<file path="src/rtl/alu_op_sequencer_if.sv">
// Signal bundle between the operate-instruction sequencer and its neighbours:
// instruction source, register file read/write ports and the combinational ALU.
interface alu_op_sequencer_if;
    // Handshake: an instruction transfers on a rising edge where IR_valid and
    // IR_ready are both high; IR_ready depends only on sequencer state, never on IR_valid.
    logic [15:0] IR_in;
    logic        IR_valid;
    logic        IR_ready;

    logic [2:0]  SR1_addr;
    logic [2:0]  SR2_addr;
    logic [15:0] SR1_data;
    logic [15:0] SR2_data;

    logic [15:0] ALU_A;
    logic [15:0] ALU_B;
    logic [1:0]  ALUK;
    logic [15:0] ALU_out;

    logic        DR_we;
    logic [2:0]  DR_addr;
    logic [15:0] DR_data;
    logic [2:0]  NZP;
    logic        ILL;

    // Datapath side: supplies instructions, register reads and ALU results.
    modport master (
        output IR_in, IR_valid, SR1_data, SR2_data, ALU_out,
        input  IR_ready, SR1_addr, SR2_addr, ALU_A, ALU_B, ALUK,
        input  DR_we, DR_addr, DR_data, NZP, ILL
    );

    // Sequencer side.
    modport slave (
        input  IR_in, IR_valid, SR1_data, SR2_data, ALU_out,
        output IR_ready, SR1_addr, SR2_addr, ALU_A, ALU_B, ALUK,
        output DR_we, DR_addr, DR_data, NZP, ILL
    );
endinterface

</file>
<file path="src/rtl/alu_op_sequencer.sv">
// Four-state issue/retire sequencer for LC-3b ADD, AND and XOR/NOT: decode and
// operand fetch, ALU drive, result capture, register writeback and NZP update.
module alu_op_sequencer (
    input  logic                CLK,
    input  logic                RESET,
    alu_op_sequencer_if.slave   bus,
    output logic [1:0]          dbg_state_o
);

    typedef enum logic [1:0] {
        S_IDLE      = 2'd0,
        S_DECODE    = 2'd1,
        S_EXECUTE   = 2'd2,
        S_WRITEBACK = 2'd3
    } state_e;

    localparam logic [3:0] OP_ADD     = 4'b0001;
    localparam logic [3:0] OP_AND     = 4'b0101;
    localparam logic [3:0] OP_XOR     = 4'b1001;
    localparam logic [1:0] ALUK_ADD   = 2'b00;
    localparam logic [1:0] ALUK_AND   = 2'b01;
    localparam logic [1:0] ALUK_XOR   = 2'b10;
    localparam logic [1:0] ALUK_PASSA = 2'b11;
    localparam logic [2:0] NZP_ZERO   = 3'b010;

    state_e      state_q, state_d;
    logic [15:0] ir_q, ir_d;
    logic [15:0] op_a_q, op_a_d;
    logic [15:0] op_b_q, op_b_d;
    logic [15:0] result_q, result_d;
    logic [2:0]  nzp_q, nzp_d;

    logic        op_legal;
    logic [1:0]  op_aluk;
    logic [15:0] imm16;
    logic [2:0]  wb_nzp;

    // Opcode decode from the latched instruction only, so IR_in may change freely while busy.
    always_comb begin
        op_legal = 1'b1;
        op_aluk  = ALUK_PASSA;
        case (ir_q[15:12])
            OP_ADD:  op_aluk = ALUK_ADD;
            OP_AND:  op_aluk = ALUK_AND;
            OP_XOR:  op_aluk = ALUK_XOR;
            default: op_legal = 1'b0;
        endcase
    end

    assign imm16 = {{11{ir_q[4]}}, ir_q[4:0]};

    // Exactly one condition-code bit is set for any result value.
    assign wb_nzp = {result_q[15], (result_q == 16'h0000), (~result_q[15] & (result_q != 16'h0000))};

    assign bus.SR1_addr = ir_q[8:6];
    assign bus.SR2_addr = ir_q[2:0];
    assign bus.NZP      = nzp_q;
    assign dbg_state_o  = state_q;

    always_ff @(posedge CLK or posedge RESET) begin
        if (RESET) begin
            state_q  <= S_IDLE;
            ir_q     <= 16'h0000;
            op_a_q   <= 16'h0000;
            op_b_q   <= 16'h0000;
            result_q <= 16'h0000;
            nzp_q    <= NZP_ZERO;
        end else begin
            state_q  <= state_d;
            ir_q     <= ir_d;
            op_a_q   <= op_a_d;
            op_b_q   <= op_b_d;
            result_q <= result_d;
            nzp_q    <= nzp_d;
        end
    end

    always_comb begin
        state_d      = state_q;
        ir_d         = ir_q;
        op_a_d       = op_a_q;
        op_b_d       = op_b_q;
        result_d     = result_q;
        nzp_d        = nzp_q;
        bus.IR_ready = 1'b0;
        bus.ALU_A    = 16'h0000;
        bus.ALU_B    = 16'h0000;
        bus.ALUK     = ALUK_PASSA;
        bus.DR_we    = 1'b0;
        bus.DR_addr  = 3'b000;
        bus.DR_data  = 16'h0000;
        bus.ILL      = 1'b0;

        case (state_q)
            S_IDLE: begin
                bus.IR_ready = 1'b1;
                if (bus.IR_valid) begin
                    ir_d    = bus.IR_in;
                    state_d = S_DECODE;
                end
            end

            S_DECODE: begin
                op_a_d = bus.SR1_data;
                op_b_d = ir_q[5] ? imm16 : bus.SR2_data;
                if (op_legal) begin
                    state_d = S_EXECUTE;
                end else begin
                    bus.ILL = 1'b1;
                    state_d = S_IDLE;
                end
            end

            S_EXECUTE: begin
                bus.ALU_A = op_a_q;
                bus.ALU_B = op_b_q;
                bus.ALUK  = op_aluk;
                result_d  = bus.ALU_out;
                state_d   = S_WRITEBACK;
            end

            S_WRITEBACK: begin
                bus.DR_we   = 1'b1;
                bus.DR_addr = ir_q[11:9];
                bus.DR_data = result_q;
                nzp_d       = wb_nzp;
                state_d     = S_IDLE;
            end

            default: state_d = S_IDLE;
        endcase
    end

    // Structural invariants of the retire side.
    a_we_ill_exclusive: assert property (@(posedge CLK) disable iff (RESET) !(bus.DR_we && bus.ILL));
    a_nzp_onehot:       assert property (@(posedge CLK) disable iff (RESET) $onehot(nzp_q));
    a_we_single_pulse:  assert property (@(posedge CLK) disable iff (RESET) bus.DR_we |=> !bus.DR_we);

endmodule

</file>
<file path="src/flat_wrapper.sv">
// flat-port wrapper written by rule: the top's interface ports become plain ports
module alu_op_sequencer_flat 
  (CLK, RESET, dbg_state_o, bus_IR_in, bus_IR_valid, bus_SR1_data, bus_SR2_data, bus_ALU_out, bus_IR_ready, bus_SR1_addr, bus_SR2_addr, bus_ALU_A, bus_ALU_B, bus_ALUK, bus_DR_we, bus_DR_addr, bus_DR_data, bus_NZP, bus_ILL);
  alu_op_sequencer_if bus_i ();
  input  logic CLK;
  input  logic RESET;
  output logic [1:0] dbg_state_o;
  input wire logic [$bits(bus_i.IR_in)-1:0] bus_IR_in;
  input wire logic [$bits(bus_i.IR_valid)-1:0] bus_IR_valid;
  input wire logic [$bits(bus_i.SR1_data)-1:0] bus_SR1_data;
  input wire logic [$bits(bus_i.SR2_data)-1:0] bus_SR2_data;
  input wire logic [$bits(bus_i.ALU_out)-1:0] bus_ALU_out;
  output wire logic [$bits(bus_i.IR_ready)-1:0] bus_IR_ready;
  output wire logic [$bits(bus_i.SR1_addr)-1:0] bus_SR1_addr;
  output wire logic [$bits(bus_i.SR2_addr)-1:0] bus_SR2_addr;
  output wire logic [$bits(bus_i.ALU_A)-1:0] bus_ALU_A;
  output wire logic [$bits(bus_i.ALU_B)-1:0] bus_ALU_B;
  output wire logic [$bits(bus_i.ALUK)-1:0] bus_ALUK;
  output wire logic [$bits(bus_i.DR_we)-1:0] bus_DR_we;
  output wire logic [$bits(bus_i.DR_addr)-1:0] bus_DR_addr;
  output wire logic [$bits(bus_i.DR_data)-1:0] bus_DR_data;
  output wire logic [$bits(bus_i.NZP)-1:0] bus_NZP;
  output wire logic [$bits(bus_i.ILL)-1:0] bus_ILL;
  assign bus_i.IR_in = bus_IR_in;
  assign bus_i.IR_valid = bus_IR_valid;
  assign bus_i.SR1_data = bus_SR1_data;
  assign bus_i.SR2_data = bus_SR2_data;
  assign bus_i.ALU_out = bus_ALU_out;
  assign bus_IR_ready = bus_i.IR_ready;
  assign bus_SR1_addr = bus_i.SR1_addr;
  assign bus_SR2_addr = bus_i.SR2_addr;
  assign bus_ALU_A = bus_i.ALU_A;
  assign bus_ALU_B = bus_i.ALU_B;
  assign bus_ALUK = bus_i.ALUK;
  assign bus_DR_we = bus_i.DR_we;
  assign bus_DR_addr = bus_i.DR_addr;
  assign bus_DR_data = bus_i.DR_data;
  assign bus_NZP = bus_i.NZP;
  assign bus_ILL = bus_i.ILL;
  alu_op_sequencer u_core (.CLK(CLK), .RESET(RESET), .bus(bus_i), .dbg_state_o(dbg_state_o));
endmodule
</file>
<file path="config.mk">
export PLATFORM = ihp-sg13g2
export DESIGN_NAME = alu_op_sequencer_flat
export DESIGN_NICKNAME = d
export VERILOG_FILES = /design/src/rtl/alu_op_sequencer_if.sv /design/src/rtl/alu_op_sequencer.sv /design/src/flat_wrapper.sv
export SDC_FILE = /design/constraint.sdc
export NUM_CORES = 1
export LEC_CHECK = 0
export ABC_AREA = 1
export CORE_AREA = 20 20 115 118
export DETAILED_ROUTE_END_ITERATION = 8
export DIE_AREA = 0 0 135 138
export DONT_BUFFER_PORTS = 1
export PLACE_DENSITY = 0.9
export SLEW_MARGIN = 20
export SYNTH_ARGS = -nofsm -noshare
export SYNTH_HDL_FRONTEND = slang
export SYNTH_SLANG_ARGS = --single-unit
</file>
<file path="constraint.sdc">
create_clock -name CLK -period 3.11 [get_ports CLK]
set_clock_uncertainty 0.2 [all_clocks]
set_input_delay 0.4665 -clock CLK [delete_from_list [all_inputs] [get_ports CLK]]
set_output_delay 0.4665 -clock CLK [all_outputs]
set_load 0.01 [all_outputs]
</file>
==> metrics.csv, run 1 <==
metric,value,unit
antenna_found_initial,0,
die_h,138,um
layout_setup_ws,1.01,ns
gr-usage-all-layers,0.0823,
grt_pass1_wl,16500,um
finalSetupViolations,0,
hold_viol,0,
worst_slew_margin_rel,0.906,
violations,max-fanout violations,
static-leakage-power,211,nW
vias_in_the_first_global_route,2309,
die_width,135,um
combinational_family_with_the_most_area_after_synthesis,simple AND/OR/NAND/NOR gates,
final_cycle_share,0.675,
slew_violations,0,
antenna_violating_nets_post_route,0,
wire_per_inst,30.1,um
wl_metal4,89,um
cts_setup_buffers,0,
count_of_vias_placed_by_the_detailed_router,2156,
post-synth-top-area-cell,dfrbpq_1,
irDropWorstVdd,6920,uV
clock_network_latency_to_the_later_pin_of_the_worst_skew_pair,0.32,ns
drt-pass1-iter-count,4,
worst_setup_path_end_kind,output pin,
max_cap_viol_count,0,
crit-reg2reg-launch,u_core.dbg_state_o[1],
fin_nets,425,
critPathMaxFanout,8,
antennaDiodeCount,0,
htreeDepth,4,
post-route-util,0.689,
complex_gate_fraction_of_the_synthesized_area,0.0844,
numCtsBuffers,17,
yosys-top-cells-count,"dfrbpq_1 (69), nor2_1 (68), inv_1 (43)",
cts.root.buffer_cell,buf_4,
design_area,6160,um2
hp-class,in -> reg,
routabilityCongestion,0.570,
drive_above_1_share,0.0627,
cts-root-to-sink-buffers,2,
wl_metal2,5710,um
synth_cell_type_count,19,
grt_max_degree,17,
clock-sinks,69,
max_freq,0.476,GHz
post-place-cells,339,
io_pins,134,
worst_setup_hold_path_clk_slew,0.03,ns
synth.area.mux_share,0.0794,
primary_flip_flop_cell_chosen_by_synthesis_mapping,dfrbpq_1,
layout_min_cycle_time,2.10,ns
route.detailed.vias_per_inst,5.87,
place.detailed.hpwl,9150,um
core_region_area,8940,um2
globalRouteOverflowTotal,0,
synth_seq_area_share,0.592,
tritoncts,done,
area_growth_syn_to_layout,7.85,%
crit_path_launch_type,flop,
synth_nets,396,
synthMostInstantiatedCell,dfrbpq_1,
yosys-top-cells-area,"dfrbpq_1 (59%), nor2_1 (8.6%), mux2_1 (7.9%)",
max_slew.worst_pin.slew,0.236,ns
well_tap_count,0,
post_synthesis_sequential_element_count,69,
p_per_area,525,nW/um2
synth_area,5710,um2
placedInstanceArea,5710,um2
dpl_worst_slack,1.33,ns
setup.worst_path.start,u_core.dbg_state_o[1],
fillCellCount,415,
hold_start,bus_ALU_out[15],
floorplan.initialDensity,0.639,
detailedRoute.firstIterationViolations,128,
finalWirelength,11100,um
max_fanout_violation_count,1,
cts_hold_buffers,0,
worst-endpoint-arrival,1.43,ns
cp.required,2.44,ns
floorplan_die_area,18600,um2
post_cts.resized_instances,0,
critical_path_class,reg -> out,
synthesis.instances,329,
area.sequential,3380,um2
synth-simple-area-share,0.158,
dr_wl_metal3,5250,um
synth_largest_type_area_fraction,0.592,
final_cells,367,
yosysWarnings,1,
drc_errors,0,
status,"complete, but fails checks",
portBuffers,0,
grt_setup_unrepaired,no,
floorplan.rows,25,
synth-xor-area-share,0,
multi_input_area,1840,um2
synth.avg_cell_area,17.4,um2
setup-tns-final,0,ns
-- layer usage --
layer	track usage	up-vias	part of all wire
Metal1	-	1159	-
Metal4	0	0	0.0081
Metal2	0.196	979	0.52
Metal5	0	-	0
Metal3	0.139	18	0.48
-- worst max-delay path, stage by stage (launching register included) --
cell and delay (ns):
dfrbpq_1 0.26, inv_2 0.07, nor2_2 0.12, inv_1 0.17, buf_1 0.17, buf_1 0.16
nor2_1 0.16
-- sequential cells by signal, indices dropped and copies added, names as in the netlist --
signal	cells
u_core.result_q	16
u_core.dbg_state_o	2
u_core.op_a_q	16
u_core.ir_q	16
u_core.bus.NZP	3
u_core.op_b_q	16
-- area by class of cell --
type | instances | area share
Clock inverter | 11 | 0.00972
Timing Repair Buffer | 33 | 0.0389
Inverter | 45 | 0.0404
Sequential cell | 69 | 0.549
Clock buffer | 17 | 0.0636
Multi-Input combinational cell | 192 | 0.299
-- final timing paths --
kind | slack [ns] | end | cells after the start
max in group asynchronous | 1.87 | u_core.op_b_q[6] | 4
hold reg to reg | 0.09 | u_core.ir_q[11] | 2
setup / recovery | 1.01 | bus_ALU_B[2] | 6
min in group asynchronous | 0.17 | u_core.bus.NZP[0] | 1
hold / removal | 0.05 | u_core.result_q[15] | 2
setup reg to reg | 1.55 | u_core.op_a_q[14] | 8
-- layout by cell type (no fill, tap or decap) --
master / count
a21o_1: 1
nor2_2: 2
a21oi_1: 27
nor2_1: 68
nand2_2: 1
nor2b_1: 17
nand2_1: 27
buf_4: 1
a21oi_2: 1
o21ai_1: 4
buf_8: 16
inv_2: 2
buf_1: 33
nand3_1: 3
inv_1: 54
mux2_1: 25
dfrbpq_1: 69
a22oi_1: 16
-- where the power goes --
part | total (mW) | switching (mW) | internal (mW)
clock network | 0.638 | 0.241 | 0.397
logic | 0.670 | 0.382 | 0.289
registers | 1.92 | 0.144 | 1.78
-- cells by family after synthesis --
| kind of cell | Yosys count |
|---|---|
| buf+inv | 68 |
| simple gates | 118 |
| flops | 69 |
| mux | 25 |
| compound gates | 49 |
-- stage by stage --
stage,power (mW),hold WS (ns)
after detailed placement,2.60,0.0827
after global routing,3.39,0.0279
after floorplan,2.46,0.0691
after CTS,3.25,0.0377
final,3.23,0.0452
after global placement,2.56,0.0789
(Power assumes the default switching activity.)
==> inputs of run 2 (changes only) <==
CORE_AREA = 20 20 123 126   (was 20 20 115 118)
DIE_AREA = 0 0 143 146   (was 0 0 135 138)
PLACE_DENSITY = 0.82   (was 0.9)
clock period = 1.75 ns   (was 3.11 ns; I/O delays follow)
==> run 2 against run 1 <==
Effect of this change:
- the flow still finishes with violations (max-fanout violations)
- worst setup slack worse by 0.86 ns
- sequential share of layout area is 8.7 points lower
- clock power up 80%
- largest cell class unchanged
- via count up 21%
- critical path depth is 3 lower
- total power grew 84%
- flip-flop and latch count unchanged
- register-to-register slack worse by 1.2 ns
- cell area is 19% higher
==> metrics.csv, run 2 (synthesis results as in run 1) <==
metric,value,unit
status,"complete, but fails checks",
violations,max-fanout violations,
grt_setup_unrepaired,no,
fin_nets,501,
antenna_found_initial,0,
layout_setup_ws,0.153,ns
count_of_vias_placed_by_the_detailed_router,2598,
floorplan.initialDensity,0.545,
max_slew.worst_pin.slew,0.242,ns
max_freq,0.626,GHz
tritoncts,done,
portBuffers,0,
antenna_violating_nets_post_route,0,
setup-tns-final,0,ns
critPathMaxFanout,8,
well_tap_count,0,
worst-endpoint-arrival,1.13,ns
drive_above_1_share,0.0700,
floorplan_die_area,20900,um2
gr-usage-all-layers,0.0897,
grt_pass1_wl,20000,um
static-leakage-power,258,nW
cts-root-to-sink-buffers,2,
area_growth_syn_to_layout,28.4,%
final_cycle_share,0.912,
drc_errors,0,
dpl_worst_slack,0.239,ns
clock-sinks,69,
vias_in_the_first_global_route,2694,
worst_setup_path_end_kind,output pin,
finalSetupViolations,0,
io_pins,134,
globalRouteOverflowTotal,0,
p_per_area,810,nW/um2
grt_max_degree,17,
irDropWorstVdd,5690,uV
wire_per_inst,30.6,um
post-place-cells,348,
core_region_area,10500,um2
clock_network_latency_to_the_later_pin_of_the_worst_skew_pair,0.33,ns
worst_setup_hold_path_clk_slew,0.03,ns
crit_path_launch_type,flop,
route.detailed.vias_per_inst,5.86,
die_h,146,um
detailedRoute.firstIterationViolations,107,
finalWirelength,13500,um
htreeDepth,4,
drt-pass1-iter-count,4,
max_cap_viol_count,0,
die_width,143,um
worst_slew_margin_rel,0.903,
netSwitchingPower,1.47,mW
final_cell_mix,"nor2_1 (67), dfrbpq_1 (67), dlygate4sd3_1 (66)",
seqPwrFrac,0.578,
fillCellCount,473,
critical_path_class,reg -> out,
combPwrFrac,0.228,
cp.required,1.29,ns
rrSetupSlack,0.34,ns
hp-class,reg -> reg,
floorplan.rows,27,
layout_min_cycle_time,1.60,ns
hold_viol,0,
cellInternalPower,4.47,mW
antennaDiodeCount,0,
pwr-share-clk,0.194,
place.detailed.hpwl,9370,um
routabilityCongestion,0.589,
max_fanout_violation_count,1,
cts.root.buffer_cell,buf_4,
switching_share,0.247,
final_cells,443,
slew_violations,0,
numCtsBuffers,17,
==> run 2: changes by cell type in the layout (fill, tap and decap cells not counted) <==
cell	change
buf_1	+7
inv_2	+2
dlygate4sd3_1	+66
dfrbpq_1	-2
inv_1	-2
buf_2	+2
buf_4	+1
nor2_2	+1
dfrbpq_2	+2
nor2_1	-1
==> run 2: metal layers <==
metal / global-route usage / routed length [um]
Metal5: 0 / 0
Metal4: 0.00415 / 404
Metal3: 0.139 / 6060
Metal2: 0.225 / 7080
==> run 2: what timing repair did <==
action / CTS / global route
endpoints found under the hold margin: 68 / 0
cloned: 0 / 0
setup endpoints to repair: 16 / 22
hold buffers: 66 / 0
pin swaps: 1 / 0
resized for setup: 2 / 5
setup buffers: 1 / 0
==> run 2: through the flow <==
step | hold WS, ns | instance area (um2) | power (mW) | utilization
4_1_cts | 0.0941 | 7320 | 5.90 | 0.698
3_3_place_gp | 0.0786 | 5780 | 4.56 | 0.551
6_report | 0.0894 | 7330 | 5.94 | 0.699
5_1_grt | 0.107 | 7330 | 6.22 | 0.699
2_1_floorplan | 0.0691 | 5710 | 4.37 | -
3_5_place_dp | 0.0840 | 5780 | 4.64 | 0.551
==> run 2: final timing paths <==
check                                            from           endpoint  cells after the start
worst min register to register        u_core.ir_q[10]    u_core.ir_q[10]                      2
worst max register to register  u_core.dbg_state_o[1]  u_core.op_a_q[14]                      7
max in group asynchronous                       RESET     u_core.ir_q[2]                      4
worst min-delay path                  u_core.ir_q[10]    u_core.ir_q[10]                      2
worst max-delay path            u_core.dbg_state_o[0]     bus_DR_data[3]                      3
min in group asynchronous                       RESET   u_core.op_a_q[6]                      2
==> run 2: area by class of cell <==
class | count | area (um2) | area share
Inverter | 45 | 252 | 0.0344
Clock buffer | 17 | 392 | 0.0535
Multi-Input combinational cell | 192 | 1840 | 0.251
Timing Repair Buffer | 109 | 1400 | 0.191
Clock inverter | 11 | 59.9 | 0.00817
Sequential cell | 69 | 3380 | 0.462
==> run 2: power by group through the flow <==
stage	Sequential, mW	Clock [mW]	Combinational [mW]
detailed placement	3.44	0	1.20
CTS	3.42	1.17	1.30
floorplan	3.34	0	1.03
global route	3.48	1.23	1.50
global placement	3.41	0	1.15
finish	3.43	1.15	1.36
==> run 2: worst max-delay path, cell delays in order, from the launching register on <==
cell      delay, ns
dfrbpq_2       0.24
nand2_1        0.19
buf_1          0.20
nor2b_1        0.17
==> inputs of run 3 (changes only) <==
CORE_AREA = 20 20 119 131   (was 20 20 123 126)
DIE_AREA = 0 0 139 151   (was 0 0 143 146)
==> run 3 against run 2 <==
Effect of this change:
- the flow still finishes with violations (max-fanout violations)
- global-route usage rose by 0.19 points
- worst hold slack improved by 0.0037 ns
- non-clock buffer count down 8
- register-to-register slack got worse by 0.08 ns
- critical path type unchanged
- largest power group unchanged
==> metrics.csv, run 3 (synthesis results as in run 1) <==
metric,value,unit
switching_share,0.246,
antenna_found_initial,0,
antennaDiodeCount,0,
cpPeakStageDelay,0.28,ns
critPathBufInv,1,
cts_setup_buffers,0,
violations,max-fanout violations,
seqPwrFrac,0.579,
hp-class,reg -> reg,
die_width,139,um
cp.required,1.29,ns
layout.cells.most_common,dfrbpq_1,
critPathMaxFanout,8,
floorplan_die_area,21000,um2
max_freq,0.596,GHz
final_cell_mix,"dfrbpq_1 (68), dlygate4sd3_1 (67), nor2_1 (61)",
io_pins,134,
drc_errors,0,
pwr-share-clk,0.192,
critical_path_class,reg -> out,
tritoncts,done,
p_per_area,814,nW/um2
netSwitchingPower,1.47,mW
worst_setup_path_end_kind,output pin,
fillCellCount,440,
area.sequential,3380,um2
final_cycle_share,0.959,
grt_pass1_wl,20300,um
detailedRoute.firstIterationViolations,134,
crit_path_launch_type,flop,
grt_setup_unrepaired,yes,
final_cells,435,
worst-endpoint-arrival,1.22,ns
timing.critical_path.cells,nand2_1 > buf_1 > nor2b_1,
worst_setup_hold_path_clk_slew,0.03,ns
cts-root-to-sink-buffers,2,
place.detailed.hpwl,9310,um
globalRouteOverflowTotal,0,
max_slew.worst_pin.slew,0.242,ns
cts.root.buffer_cell,buf_4,
count_of_vias_placed_by_the_detailed_router,2602,
fin_nets,493,
layout_min_cycle_time,1.68,ns
max_fanout_violation_count,1,
route.detailed.vias_per_inst,5.98,
post-place-cells,340,
crit_path_top_delay_cell,dfrbpq_1,
floorplan.rows,28,
routabilityCongestion,0.586,
area_growth_syn_to_layout,27.9,%
multi_input_area,1870,um2
finalWirelength,13700,um
numCtsBuffers,17,
static-leakage-power,258,nW
grt_max_degree,17,
wire_per_inst,31.6,um
cellInternalPower,4.48,mW
irDropWorstVdd,6450,uV
combPwrFrac,0.230,
well_tap_count,0,
status,"complete, but fails checks",
max_cap_viol_count,0,
setup-tns-final,0,ns
finalSetupViolations,0,
portBuffers,0,
slew_violations,0,
hold_viol,0,
gr-usage-all-layers,0.0915,
clock-sinks,69,
drt-pass1-iter-count,4,
critical_path.top_delay_family,simple AND/OR/NAND/NOR gates,
floorplan.initialDensity,0.548,
core_region_area,10400,um2
antenna_violating_nets_post_route,0,
htreeDepth,4,
vias_in_the_first_global_route,2670,
die_h,151,um
total_power,5.95,mW
drive_above_1_share,0.0874,
clock_network_latency_to_the_later_pin_of_the_worst_skew_pair,0.33,ns
worst_slew_margin_rel,0.903,
## run 3: final cells by class
cell class,count,share of cell area
flip-flops and latches,69,0.463
multi-input cells,192,0.255
repair buffers,101,0.185
clock buffers,17,0.0536
inverters,45,0.0345
clock inverters,11,0.00819
## run 3: per-stage QoR
stage / hold WS, ns / setup WS, ns / utilization / cell area [um2]
4_1_cts: 0.0939 / -0.00540 / 0.699 / 7280
3_5_place_dp: 0.0834 / 0.296 / 0.550 / 5730
6_report: 0.0931 / 0.0724 / 0.702 / 7310
2_1_floorplan: 0.0691 / 0.481 / - / 5710
3_3_place_gp: 0.0780 / 0.369 / 0.550 / 5730
5_1_grt: 0.110 / -0.0282 / 0.702 / 7310
## run 3: final timing paths
check                                      start                to  slack, ns  cells past startpoint
setup reg to reg           u_core.dbg_state_o[0]    u_core.ir_q[9]       0.26                      6
hold / removal                   u_core.ir_q[11]   u_core.ir_q[11]       0.09                      2
min in group asynchronous                  RESET  u_core.op_a_q[2]       0.33                      2
setup / recovery           u_core.dbg_state_o[0]    bus_DR_data[4]       0.07                      3
hold reg to reg                  u_core.ir_q[11]   u_core.ir_q[11]       0.09                      2
max in group asynchronous                  RESET   u_core.ir_q[15]       0.55                      4
## run 3: tightest hold or removal path, cell delays in order (launching register included)
cell	delay, ns
dfrbpq_1	0.17
inv_1	0.04
a21oi_1	0.05
## run 3: what timing repair did
action	4_1_cts	5_1_grt
pin swaps	0	1
setup endpoints to repair	10	33
endpoints found under the hold margin	69	0
hold buffers	67	0
resized for setup	1	9
## run 3: power groups by stage
stage | registers (mW) | logic (mW) | clock network [mW]
after global routing | 3.48 | 1.51 | 1.23
after CTS | 3.42 | 1.31 | 1.16
after detailed placement | 3.45 | 1.20 | 0
after global placement | 3.42 | 1.16 | 0
after floorplan | 3.34 | 1.03 | 0
final | 3.44 | 1.37 | 1.14
## run 3: metal layers
layer	routed length [um]	up-vias	global-route usage
Metal5	0	-	0
Metal2	7380	1213	0.247
Metal3	5760	89	0.132
Metal1	-	1300	-
Metal4	592	0	0.00368
